$ cat config.mk
export PLATFORM = ihp-sg13g2
export DESIGN_NAME = hp_filter_sequencer
export DESIGN_NICKNAME = d
export VERILOG_FILES = /design/src/rtl/hp_filter_sequencer_pkg.sv /design/src/rtl/hp_filter_sequencer_chan_counter.sv /design/src/rtl/hp_filter_sequencer.sv
export SDC_FILE = /design/constraint.sdc
export NUM_CORES = 1
export LEC_CHECK = 0
export BUFFER_PORTS_ARGS = -buffer_cell sg13g2_buf_2
export CAP_MARGIN = 20
export CORE_UTILIZATION = 59
export DETAILED_ROUTE_END_ITERATION = 12
export PLACE_DENSITY_LB_ADDON = 0.12
export RECOVER_POWER = 25
export SLEW_MARGIN = 20
export SYNTH_ARGS = -nofsm -noshare
export SYNTH_HDL_FRONTEND = slang
export SYNTH_SLANG_ARGS = --single-unit
$ cat constraint.sdc
create_clock -name clk -period 2.42 [get_ports clk]
set_input_delay 0 -clock clk [delete_from_list [all_inputs] [get_ports clk]]
set_output_delay 0 -clock clk [all_outputs]
set_load 0.05 [all_outputs]
$ cat src/rtl/hp_filter_sequencer_pkg.sv
// Shared types and widths for the high-pass filter channel sequencer.
package hp_filter_sequencer_pkg;

    localparam int SAMPLE_W = 16;
    localparam int CHNUM_W  = 8;
    localparam int FCNT_W   = 16;

    localparam logic [SAMPLE_W-1:0] COEFF_RST = 16'd3000;

    typedef enum logic [1:0] {
        IDLE,
        SYNC,
        RUN,
        DRAIN
    } seq_state_t;

endpackage

$ cat src/rtl/hp_filter_sequencer_chan_counter.sv
// Modulo-NUM_CH channel counter with optional load-then-advance and a wrap pulse.
module hp_seq_chan_counter
    import hp_filter_sequencer_pkg::*;
#(
    parameter int unsigned NUM_CH = 160
) (
    input  logic               clk,
    input  logic               reset,
    input  logic               clear,
    input  logic               load,
    input  logic [CHNUM_W-1:0] load_val,
    input  logic               inc,
    output logic [CHNUM_W-1:0] count,
    output logic               wrap
);

    localparam logic [CHNUM_W-1:0] LAST = CHNUM_W'(NUM_CH - 1);

    logic [CHNUM_W-1:0] base;
    logic [CHNUM_W-1:0] count_next;

    // A load replaces the current value before the increment, so a resync
    // lands on load_val+1 in a single cycle.
    always_comb begin
        base       = load ? load_val : count;
        count_next = base;
        wrap       = 1'b0;
        if (inc) begin
            if (base >= LAST) begin
                count_next = '0;
                wrap       = 1'b1;
            end else begin
                count_next = base + 1'b1;
            end
        end
    end

    always_ff @(posedge clk) begin
        if (reset || clear) begin
            count <= '0;
        end else begin
            count <= count_next;
        end
    end

endmodule

$ cat src/rtl/hp_filter_sequencer.sv
// Feeds framed samples to a shared filter one channel at a time, tags them,
// distributes the coefficient and checks the filter's output ordering.
module hp_filter_sequencer
    import hp_filter_sequencer_pkg::*;
#(
    parameter int unsigned         NUM_CH    = 160,
    parameter logic [SAMPLE_W-1:0] COEFF_RST = hp_filter_sequencer_pkg::COEFF_RST
) (
    input  logic                clk,
    input  logic                reset,
    input  logic                enable,
    input  logic                err_clear,
    input  logic [SAMPLE_W-1:0] src_sample,
    input  logic                src_valid,
    input  logic                src_sof,
    output logic                src_ready,
    input  logic [SAMPLE_W-1:0] coeff_in,
    input  logic                coeff_wr,
    output logic [SAMPLE_W-1:0] chan_in_sample,
    output logic [CHNUM_W-1:0]  chan_in_num,
    output logic                chan_in_valid,
    input  logic                chan_in_read,
    output logic [SAMPLE_W-1:0] coeff,
    input  logic                chan_out_valid,
    input  logic [CHNUM_W-1:0]  chan_out_num,
    output logic                chan_out_read,
    output logic                frame_done,
    output logic [FCNT_W-1:0]   frame_count,
    output logic [1:0]          seq_error,
    output logic                busy
);

    seq_state_t          state, state_next;
    logic [SAMPLE_W-1:0] coeff_shadow;
    logic                src_accept;
    logic                take;
    logic                in_xfer;
    logic                out_xfer;
    logic                out_mismatch;
    logic                ctr_clear;
    logic [CHNUM_W-1:0]  in_count;
    logic [CHNUM_W-1:0]  exp_count;
    logic [CHNUM_W-1:0]  tag;
    logic                in_wrap;
    logic                exp_wrap_unused;
    logic [1:0]          new_err;

    // In SYNC every offered sample is consumed, but only a SOF sample is kept.
    always_comb begin
        src_ready     = ((state == RUN) || (state == SYNC)) && (!chan_in_valid || chan_in_read);
        src_accept    = src_valid && src_ready;
        take          = src_accept && ((state == RUN) || src_sof);
        in_xfer       = chan_in_valid && chan_in_read;
        chan_out_read = (state != IDLE);
        busy          = (state != IDLE);
        out_xfer      = chan_out_valid && chan_out_read;
        out_mismatch  = out_xfer && (chan_out_num != exp_count);
        tag           = src_sof ? '0 : in_count;
        new_err[0]    = take && ((src_sof && (in_count != '0))
                               || (!src_sof && (in_count == '0) && (state == RUN)));
        new_err[1]    = out_mismatch;
    end

    always_comb begin
        state_next = state;
        case (state)
            IDLE:    if (enable) state_next = SYNC;
            SYNC: begin
                if (take)         state_next = RUN;
                else if (!enable) state_next = IDLE;
            end
            RUN:     if (!enable) state_next = DRAIN;
            DRAIN:   if (!chan_in_valid || chan_in_read) state_next = IDLE;
            default: state_next = IDLE;
        endcase
        ctr_clear = (state_next == IDLE);
    end

    always_ff @(posedge clk) begin
        if (reset) state <= IDLE;
        else       state <= state_next;
    end

    hp_seq_chan_counter #(.NUM_CH(NUM_CH)) u_in_counter (
        .clk      (clk),
        .reset    (reset),
        .clear    (ctr_clear),
        .load     (take && src_sof),
        .load_val ('0),
        .inc      (take),
        .count    (in_count),
        .wrap     (in_wrap)
    );

    hp_seq_chan_counter #(.NUM_CH(NUM_CH)) u_exp_counter (
        .clk      (clk),
        .reset    (reset),
        .clear    (ctr_clear),
        .load     (out_mismatch),
        .load_val (chan_out_num),
        .inc      (out_xfer),
        .count    (exp_count),
        .wrap     (exp_wrap_unused)
    );

    always_ff @(posedge clk) begin
        if (reset) begin
            chan_in_valid  <= 1'b0;
            chan_in_sample <= '0;
            chan_in_num    <= '0;
        end else if (take) begin
            chan_in_valid  <= 1'b1;
            chan_in_sample <= src_sample;
            chan_in_num    <= tag;
        end else if (in_xfer) begin
            chan_in_valid  <= 1'b0;
        end
    end

    always_ff @(posedge clk) begin
        if (reset) begin
            frame_done  <= 1'b0;
            frame_count <= '0;
            seq_error   <= '0;
        end else begin
            frame_done <= in_wrap;
            if (in_wrap) frame_count <= frame_count + 1'b1;
            seq_error <= (err_clear ? 2'b00 : seq_error) | new_err;
        end
    end

    // Coefficient changes only at a frame boundary so a frame is filtered
    // with one coefficient; a write in the boundary cycle takes effect at once.
    always_ff @(posedge clk) begin
        if (reset) begin
            coeff_shadow <= COEFF_RST;
            coeff        <= COEFF_RST;
        end else begin
            if (coeff_wr) coeff_shadow <= coeff_in;
            if ((state == IDLE) || (take && (tag == '0)))
                coeff <= coeff_wr ? coeff_in : coeff_shadow;
        end
    end

endmodule

======== Word level (Yosys, flattened, before mapping) ========
Cells that the tools add are included.
storage, ports and cells
  register bits ........................... 94
cells by class
  equal/unequal tests ..................... 4
  bitwise logic cells ..................... 1
  $add $sub $neg .......................... 3
  muxes and demuxes ....................... 19
  reductions and logical operators ........ 27
  magnitude comparators ................... 2
operator list
  kind                                                  count
  two-way mux 8 bit                                     7
  adder 16 x 1 -> 16 bit (second input constant)        1
  adder 8 x 1 -> 8 bit (second input constant)          2
  >= comparator 8 bit (second input constant)           2
  logical NOT 8 bit                                     2
  two-way mux 16 bit                                    1
  logical AND 1 bit                                     12
  two-way mux 2 bit                                     6
  inequality test 8 bit                                 1
  case mux 2 bit (4 select lines)                       1
  nonzero test 8 bit                                    1
  logical OR 1 bit                                      6
  equality test 2 bit (second input constant)           2
  logical NOT 2 bit                                     2
  two-way mux 1 bit                                     4
  nonzero test 2 bit                                    2
  equality test 2 x 1 -> 1 bit (second input constant)  1
  logical NOT 1 bit                                     2
  OR 2 bit                                              1

======== Logic depth before layout (Yosys ltp) ========
Gate-level depths: netlist of run 1.
  depth after elaboration ................. 10
  mapped depth ............................ 10
  mapped depth without buffers ............ 5

======== Cells and area by module ========
From an unflattened synthesis of run 1, not the netlist that was laid out.
second synthesis, totals
  cell total of the unflattened synthesis .. 484
  area total of the unflattened synthesis .. 8514.9 um^2
by module, submodules not included
  module               area each (um^2)  seq. area each (um^2)  times used  cells an instance
  hp_filter_sequencer  6660.6            3821.1                 1           368
  hp_seq_chan_counter  927.1             391.9                  2           58

======== Worst setup path before layout of run 1 ========
No wires, ideal clock.
  path kind ............................... reg2reg
  start ................................... register frame_count[3]
  end ..................................... register frame_count[14]
  arrival ................................. 1316 ps
  stages on the path, launching flop included .. 8
  slack ................................... 982 ps
  cell sequence ........................... dfrbpq_1 and3_1 buf_2 and4_1 buf_2 nand4_1 nor3_2 mux2_1
between the ends
  longest elaborated chain between the ends .. 1
RTL lines
  element                 line                        RTL
  from (decl)             hp_filter_sequencer.sv:28   output logic [FCNT_W-1:0] frame_count,
  from (signal assigned)  hp_filter_sequencer.sv:127  if (in_wrap) frame_count <= frame_count + 1'b1;
  adder 16 x 1 -> 16 bit  hp_filter_sequencer.sv:127
No other way between the ends.
A chain may end at the register's enable or synchronous reset.

======== Worst setup path after layout of run 1 ========
  start ................................... register state[1]
  end ..................................... register u_exp_counter.count[6]
between the ends
  longest elaborated chain between the ends .. 9
  elaborated cells on any way between the ends .. 25
RTL lines
  element                                                                       line                                    RTL
  from (decl)                                                                   hp_filter_sequencer.sv:33               seq_state_t state, state_next;
  from (signal assigned)                                                        hp_filter_sequencer.sv:81               else state <= state_next;
  parallel branches: the longest is 9 deep, another holds adder 8 x 1 -> 8 bit  -
  to (signal assigned)                                                          hp_filter_sequencer_chan_counter.sv:42  count <= count_next;
  to (decl)                                                                     hp_filter_sequencer_chan_counter.sv:13  output logic [CHNUM_W-1:0] count,
Parallel ways; which one is timed is not known.

==> results of run 1 <==
-- timing repair --
| item | 4_1_cts | 5_1_grt |
|---|---|---|
| setup buffers | 0 | 0 |
| hold endpoints to repair | 55 | 0 |
| hold buffers | 48 | 0 |
-- registers in the layout (all words and copies together) (netlist names) --
signal	cells
chan_in_valid	1
seq_error	2
coeff_shadow	16
u_exp_counter.count	8
state	2
frame_count	16
coeff	16
frame_done	1
chan_in_num	8
u_in_counter.count	8
chan_in_sample	16
-- stage by stage --
step	setup slack, ns	total power (W)	hold slack, ns	area (um^2)
6_report	0.510	0.00340	0.0189	11400
3_3_place_gp	0.920	0.00249	0.176	10200
3_5_place_dp	0.851	0.00250	0.182	10200
4_1_cts	0.507	0.00342	0.0113	11400
2_1_floorplan	0.982	0.00242	0.110	9410
5_1_grt	0.356	0.00351	0.00238	11400
-- path summary, 6_finish.rpt --
| check | to | startpoint | depth (start not counted) | slack [ns] |
|---|---|---|---|---|
| max | u_exp_counter.count[6]$_SDFF_PP0_ | state[1]$_SDFF_PP0_ | 7 | 0.51 |
| min | coeff_shadow[8]$_SDFF_PP1_ | coeff_wr | 3 | 0.02 |
| max reg2reg | u_exp_counter.count[6]$_SDFF_PP0_ | state[1]$_SDFF_PP0_ | 7 | 0.51 |
| min reg2reg | chan_in_sample[13]$_SDFFE_PP0P_ | chan_in_sample[13]$_SDFFE_PP0P_ | 2 | 0.29 |
-- power groups by stage --
stage,Clock (W),Combinational (W),Sequential (W)
2_1_floorplan,0,0.000175,0.00224
3_3_place_gp,0,0.000303,0.00219
3_5_place_dp,0,0.000309,0.00219
4_1_cts,0.000893,0.000356,0.00217
5_1_grt,0.000949,0.000386,0.00217
6_report,0.000872,0.000356,0.00217
-- cell families after synthesis --
family	count (synthesis)	synth area share [%]
other	1	0.0831
muxes	32	6.64
xor gates and xnor gates	24	3.99
and+or+nand+nor	216	22.0
DFF	94	52.7
AOI/OAI and AO/OA	81	8.92
buffers and inverters	54	5.67
-- layout make-up --
type | instances | area, um^2 | area share, %
clock buffer | 17 | 392 | 3.45
tie | 94 | 682 | 6.01
clock inverter | 2 | 10.9 | 0.0959
inverter | 15 | 83.5 | 0.735
timing repair buffer | 188 | 1950 | 17.2
sequential | 94 | 4600 | 40.6
multi-input combinational | 353 | 3630 | 32.0
-- tightest hold or removal path, cell delays in order --
cell    delay [ns]
buf_2         0.10
mux2_1        0.11
or2_1         0.08
-- layer usage --
layer	share of wire (%)	global-route usage, %
Metal2	56	26.9
Metal3	40	14.0
Metal5	0.20	0
Metal4	3.4	0.0556
-- layout by cell type (no fill, tap or decap), types with 3 or more instances in the layout --
cell type      Yosys  final
buf_8              5     16
inv_1             14     16
tiehi              1     94
mux2_1            32     32
nor4_1             3      3
and2_1            12     12
dfrbpq_1          94     94
a21oi_1           48     48
buf_1             20     59
nor2_1            38     38
o21ai_1           15     15
nand2b_1          13     13
or3_1              8      8
xnor2_1           10     10
a221oi_1           3      3
dlygate4sd3_1      0     48
nor4_2             3      3
nand2_1           65     65
or2_1             16     16
nand3_1           13     13
a22oi_1           14     14
nand4_1           10     10
nor2b_1           14     14
buf_2             10     81
nor3_1             9      9
and3_1             3      3
xor2_1            14     14
==> impl_summary.log, run 1 <==
INFO  metric result_of_the_run = finished with violations
INFO  metric failing_checks = max-fanout violations
INFO  metric path_cells = o21ai_1 > buf_1 > nor4_1 > dlygate4sd3_1 > a21oi_1 > a21oi_1 > dlygate4sd3_1
INFO  metric detailedPlacementHpwl = ~13000 um
INFO  metric layout_worst_path_cycle_share = approximately four fifths
INFO  metric share_of_the_yosys_chip_area_belonging_to_registers = between 50% and 60%
INFO  metric synthesis.area_per_instance = 17.4 um^2
INFO  metric placed_cells = between 600 and 700
INFO  metric metal3RoutedLength = between 7000 and 8000 um
INFO  metric well_tap_count = 0
INFO  metric die_h = between 150 and 200 um
INFO  metric share_seq_of_total_power = ~64%
INFO  metric insertedDiodeCount = 0
INFO  metric start_kind = flop
INFO  metric clkSlewWorstSetupHoldPaths = ~0.030 ns
INFO  metric number_of_h_tree_branching_levels = 4
INFO  metric most_frequent_cell_after_synthesis = dfrbpq_1
INFO  metric worstPathRequired = 2.63 ns
INFO  metric global_placer_s_final_weighted_congestion = 0.522
INFO  metric number_of_antenna_violations_at_the_first_check_in_global_routing = 0
INFO  metric row_count = 31
INFO  metric fillCellCount = 570
INFO  metric hold_path_class = input pin to flop
INFO  metric floorplan.die.width = ~160 um
INFO  metric port-buffer-count = ~110
INFO  metric grt.total_usage = 9.89%
INFO  metric drt_iter0_drc = 285
INFO  metric arrival = roughly 2.1 ns
INFO  metric irDropWorstVdd = roughly 0.0037 V
INFO  metric design.die.area = ~0.025 mm^2
INFO  metric layout.nets = around 810
INFO  metric cap_viol_max_count = 0
INFO  metric finalCriticalPeriod = ~1.9 ns
INFO  metric ant_nets = 0
INFO  metric synth_flop_cell = dfrbpq_1
INFO  metric fmax = between 500 and 600 MHz
INFO  metric global_route.overflow_total = 0
INFO  metric route.detailed.wl_per_inst = 22.8 um
INFO  metric first_global_vias = 4336
INFO  metric boundaryPins = ~110
INFO  metric drt_pass1_iterations = 5
INFO  metric comb_power_share = 10.5%
INFO  metric post_synth_main_area_contributors = dfrbpq_1 (53%), mux2_1 (6.6%), nand2_1 (5.4%), a21oi_1 (5.0%), nor2_1 (3.2%)
INFO  metric class_of_the_most_critical_setup_path = flop to flop
INFO  metric cpMaxStageDelayCell = dlygate4sd3_1
INFO  metric global_route_wire_length_before_repair = approximately 28000 um
INFO  metric routed_wl = about 17000 um
INFO  metric cts-resized-gates = 0
INFO  metric synth.yosys.warnings = 1
INFO  metric routed_via_density = between 5 and 6
INFO  metric netSwitchingPower = between 0.0005 and 0.0006 W
INFO  metric yosys.cell_types.count = 34
INFO  metric critPathTopFamily = buffers and inverters
INFO  metric number_of_non_filler_instances_in_the_completed_layout = 763
INFO  metric relSlewSlack = a little under nine tenths
INFO  metric fin_skew = between 0.003 and 0.004 ns
INFO  metric powerDensity = around 300 mW/mm^2
INFO  metric netlist.area_leader.share = between 50% and 60%
INFO  metric cts_root_buf = buf_4
INFO  metric routed-via-count = around 4200
INFO  metric drv_fanout = 1
INFO  metric yosys.area.top_type = dfrbpq_1
INFO  metric ys_seq_elements = 94
INFO  metric utilization = roughly four fifths
INFO  metric cts_tree = built
INFO  metric numCtsBuffers = 17
INFO  metric critical_path_buf_inv_count = 3
INFO  metric flow.area_growth_from_synthesis = 29.9%
INFO  metric layout_cell_share_with_drive_strength_beyond_1 = between 10% and 20%
INFO  metric synth.cells.most_frequent = dfrbpq_1 (94), nand2_1 (65), a21oi_1 (48)
INFO  metric sw_frac_of_total = about 18%
INFO  metric grt_start_max_net_pins = 17
INFO  metric cellInternalPower = 0.00280 W
INFO  metric postSynthCellCount = around 500
INFO  metric drt-metal2-wl = ~10000 um
INFO  metric clock_path_buffers = 2
INFO  metric design.core.area = 0.0142 mm^2
INFO  metric timing.setup.tns = 0 ns
INFO  metric clkLatencyLatePin = ~0.33 ns
INFO  metric power_leakage = between 200 and 300 nW
INFO  metric timing_worst_slew_pin_value = 0.372 ns
INFO  metric cp_max_fo = 8
INFO  metric power_frac_clock = 25.7%
INFO  metric number_of_remaining_drc_errors = 0
INFO  metric cp_slowest_stage_delay = approximately 0.4 ns
INFO  metric setup_violators_final = 0
INFO  metric routed-wl-metal4 = approximately 600 um
INFO  metric final-hold-violation-count = 0
INFO  metric initial_core_util = 61.4%
INFO  metric drv_slew = 0
INFO  metric synthesis.area = roughly 0.0087 mm^2
INFO  metric endpoint_kind = flop
INFO  metric grt_setup_unrepaired = no
INFO  metric cts_sinks = 94
No activity file was read; power rests on OpenSTA's default activity.
==> run 2: changes to the inputs <==
--- a/config.mk
+++ b/config.mk
@@ -7,7 +7,7 @@
 export LEC_CHECK = 0
 export BUFFER_PORTS_ARGS = -buffer_cell sg13g2_buf_2
 export CAP_MARGIN = 20
-export CORE_UTILIZATION = 59
+export CORE_UTILIZATION = 55
 export DETAILED_ROUTE_END_ITERATION = 12
 export PLACE_DENSITY_LB_ADDON = 0.12
 export RECOVER_POWER = 25
==> constraint.sdc (replaced) <==
create_clock -name clk -period 1.8 [get_ports clk]
set_input_delay 0 -clock clk [delete_from_list [all_inputs] [get_ports clk]]
set_output_delay 0 -clock clk [all_outputs]
set_load 0.05 [all_outputs]
==> run 2 against run 1 <==
  * Flip-flop and latch count did not move
  * Largest power group unchanged
  * The flow still finishes with violations (max-fanout violations)
  * Critical path type unchanged
  * Power rose by 35%
  * Clock-buffer cell count did not move
==> impl_summary.log, run 2 (same netlist as run 1, synthesis figures left out) <==
INFO  metric result_of_the_run = finished with violations
INFO  metric failing_checks = max-fanout violations
INFO  metric grt.total_usage = roughly 9%
INFO  metric cp_max_fo = 8
INFO  metric layout.nets = a little over 800
INFO  metric powerDensity = roughly 400 mW/mm^2
INFO  metric layout_worst_path_cycle_share = roughly nine tenths
INFO  metric crit-reg2reg-launch = state[1]$_SDFF_PP0_
INFO  metric routed_via_density = roughly 5.4
INFO  metric utilization = about three quarters
INFO  metric cts_sinks = between 90 and 100
INFO  metric worstPathRequired = roughly 2.0 ns
INFO  metric timing.hold.worst.start = coeff_wr
INFO  metric start_kind = flop
INFO  metric dpl-instance-area = just over 0.01 mm^2
INFO  metric fillCellCount = roughly 700
INFO  metric die_h = approximately 160 um
INFO  metric cap_viol_max_count = 0
INFO  metric ant_nets = 0
INFO  metric clkSlewWorstSetupHoldPaths = about 0.03 ns
INFO  metric route.detailed.wl_per_inst = 22.0 um
INFO  metric cts_tree = built
INFO  metric worst_hold_path.num_cells = 3
INFO  metric clock_path_buffers = 2
INFO  metric cts_root_buf = buf_4
INFO  metric hold_end = coeff_shadow[7]$_SDFF_PP1_
INFO  metric floorplan.die.width = about 160 um
INFO  metric initial_core_util = around 57%
INFO  metric drv_slew = 0
INFO  metric grt_start_max_net_pins = 17
INFO  metric fmax = between 600 and 700 MHz
INFO  metric holdWs = 0.0192 ns
INFO  metric relSlewSlack = a little over four fifths
INFO  metric row_count = 32
INFO  metric routed-via-count = about 4200
INFO  metric metal3RoutedLength = 7130 um
INFO  metric port-buffer-count = ~110
INFO  metric timing.setup.tns = 0 ns
INFO  metric class_of_the_most_critical_setup_path = flop to flop
INFO  metric arrival = 1.84 ns
INFO  metric routed-wl-metal4 = a little under 500 um
INFO  metric global_route.overflow_total = 0
INFO  metric global_route_wire_length_before_repair = ~27000 um
INFO  metric drt_pass1_iterations = 5
INFO  metric drv_fanout = 1
INFO  metric grt_setup_unrepaired = no
INFO  metric hold_path_class = input pin to flop
INFO  metric flow.area_growth_from_synthesis = 30.4%
INFO  metric layout.cells.most_common_list = dfrbpq_1 (94), tiehi (94), buf_2 (81)
INFO  metric setup_violators_final = 0
INFO  metric boundaryPins = ~110
INFO  metric irDropWorstVdd = 0.00688 V
INFO  metric multi_input_area = about 0.0036 mm^2
INFO  metric global_placer_s_final_weighted_congestion = slightly above 0.5
INFO  metric final-hold-violation-count = 0
INFO  metric timing_worst_slew_pin_value = 0.401 ns
INFO  metric reg2reg_depth = 6
INFO  metric number_of_remaining_drc_errors = 0
INFO  metric well_tap_count = 0
INFO  metric number_of_antenna_violations_at_the_first_check_in_global_routing = 0
INFO  metric design.core.area = approximately 0.015 mm^2
INFO  metric end_of_the_worst_register_to_register_path = u_exp_counter.count[0]$_SDFF_PP0_
INFO  metric insertedDiodeCount = 0
INFO  metric drt-metal2-wl = 9330 um
INFO  metric endpoint_kind = flop
INFO  metric clkLatencyLatePin = ~0.33 ns
INFO  metric design.die.area = approximately 0.026 mm^2
INFO  metric fin_skew = about 0.0038 ns
INFO  metric detailedPlacementHpwl = between 10000 and 15000 um
INFO  metric placed_cells = around 700
INFO  metric power_leakage = 305 nW
INFO  metric finalCriticalPeriod = approximately 1.6 ns
INFO  metric number_of_h_tree_branching_levels = 4
INFO  metric first_global_vias = 4176
INFO  metric number_of_non_filler_instances_in_the_completed_layout = between 700 and 800
INFO  metric timing.reg2reg.setup_slack = 0.17 ns
INFO  metric cts-resized-gates = 0
INFO  metric numCtsBuffers = 17
INFO  metric finish.instance_area = 0.0114 mm^2
INFO  metric drt_iter0_drc = ~260
INFO  metric routed_wl = about 17000 um
INFO  metric layout_cell_share_with_drive_strength_beyond_1 = about 14%
INFO  metric ff_latch_area = about 0.0046 mm^2
-- run 2: stage by stage --
step                      power (W)  setup WS, ns
after floorplan             0.00325         0.362
after global placement      0.00335         0.395
after detailed placement    0.00336         0.312
after CTS                   0.00460        0.0645
after global routing        0.00472        0.0518
final                       0.00457         0.173
-- run 2: worst max path at each step --
stage | from | to | slack [ns] | cells past startpoint
after floorplan | frame_count[3]$_SDFFE_PP0P_ | frame_count[14]$_SDFFE_PP0P_ | 0.36 | 7
after global placement | u_in_counter.count[1]$_SDFF_PP0_ | frame_count[5]$_SDFFE_PP0P_ | 0.39 | 8
after detailed placement | state[1]$_SDFF_PP0_ | frame_count[13]$_SDFFE_PP0P_ | 0.31 | 6
after CTS | state[1]$_SDFF_PP0_ | u_exp_counter.count[0]$_SDFF_PP0_ | 0.06 | 6
after global routing | state[1]$_SDFF_PP0_ | u_exp_counter.count[0]$_SDFF_PP0_ | 0.05 | 6
final | state[1]$_SDFF_PP0_ | u_exp_counter.count[0]$_SDFF_PP0_ | 0.17 | 6
-- run 2: repair_timing --
| action | CTS | global route |
|---|---|---|
| endpoints found under the hold margin | 55 | 0 |
| setup buffers | 0 | 2 |
| endpoints found under the setup margin | 0 | 1 |
| hold buffers | 47 | 0 |
-- run 2: worst max-delay path: stages (launching register included) --
cell,delay (ns)
dfrbpq_1,0.28
xnor2_1,0.12
or3_1,0.19
a221oi_1,0.24
o21ai_1,0.17
nor3_1,0.13
dlygate4sd3_1,0.38
-- run 2: final cells by class --
| class | instances | area share [%] |
|---|---|---|
| tie | 94 | 5.99 |
| multi-input combinational | 353 | 31.9 |
| clock buffer | 17 | 3.44 |
| inverter | 15 | 0.733 |
| clock inverter | 2 | 0.0956 |
| timing repair buffer | 194 | 17.5 |
| sequential | 94 | 40.4 |
-- run 2: power by group --
group	switching, W	internal, W	total, W
clock network	0.000498	0.000673	0.00117
registers	0.0000277	0.00289	0.00291
logic	0.000273	0.000210	0.000482
-- run 2: routing by layer --
metal | vias to the layer above | track usage, % | part of all wire (%)
Metal5 | - | 0 | 0
Metal4 | 0 | 0.366 | 2.9
Metal3 | 81 | 13.1 | 42
Metal2 | 1860 | 23.6 | 55
Metal1 | 2210 | - | -
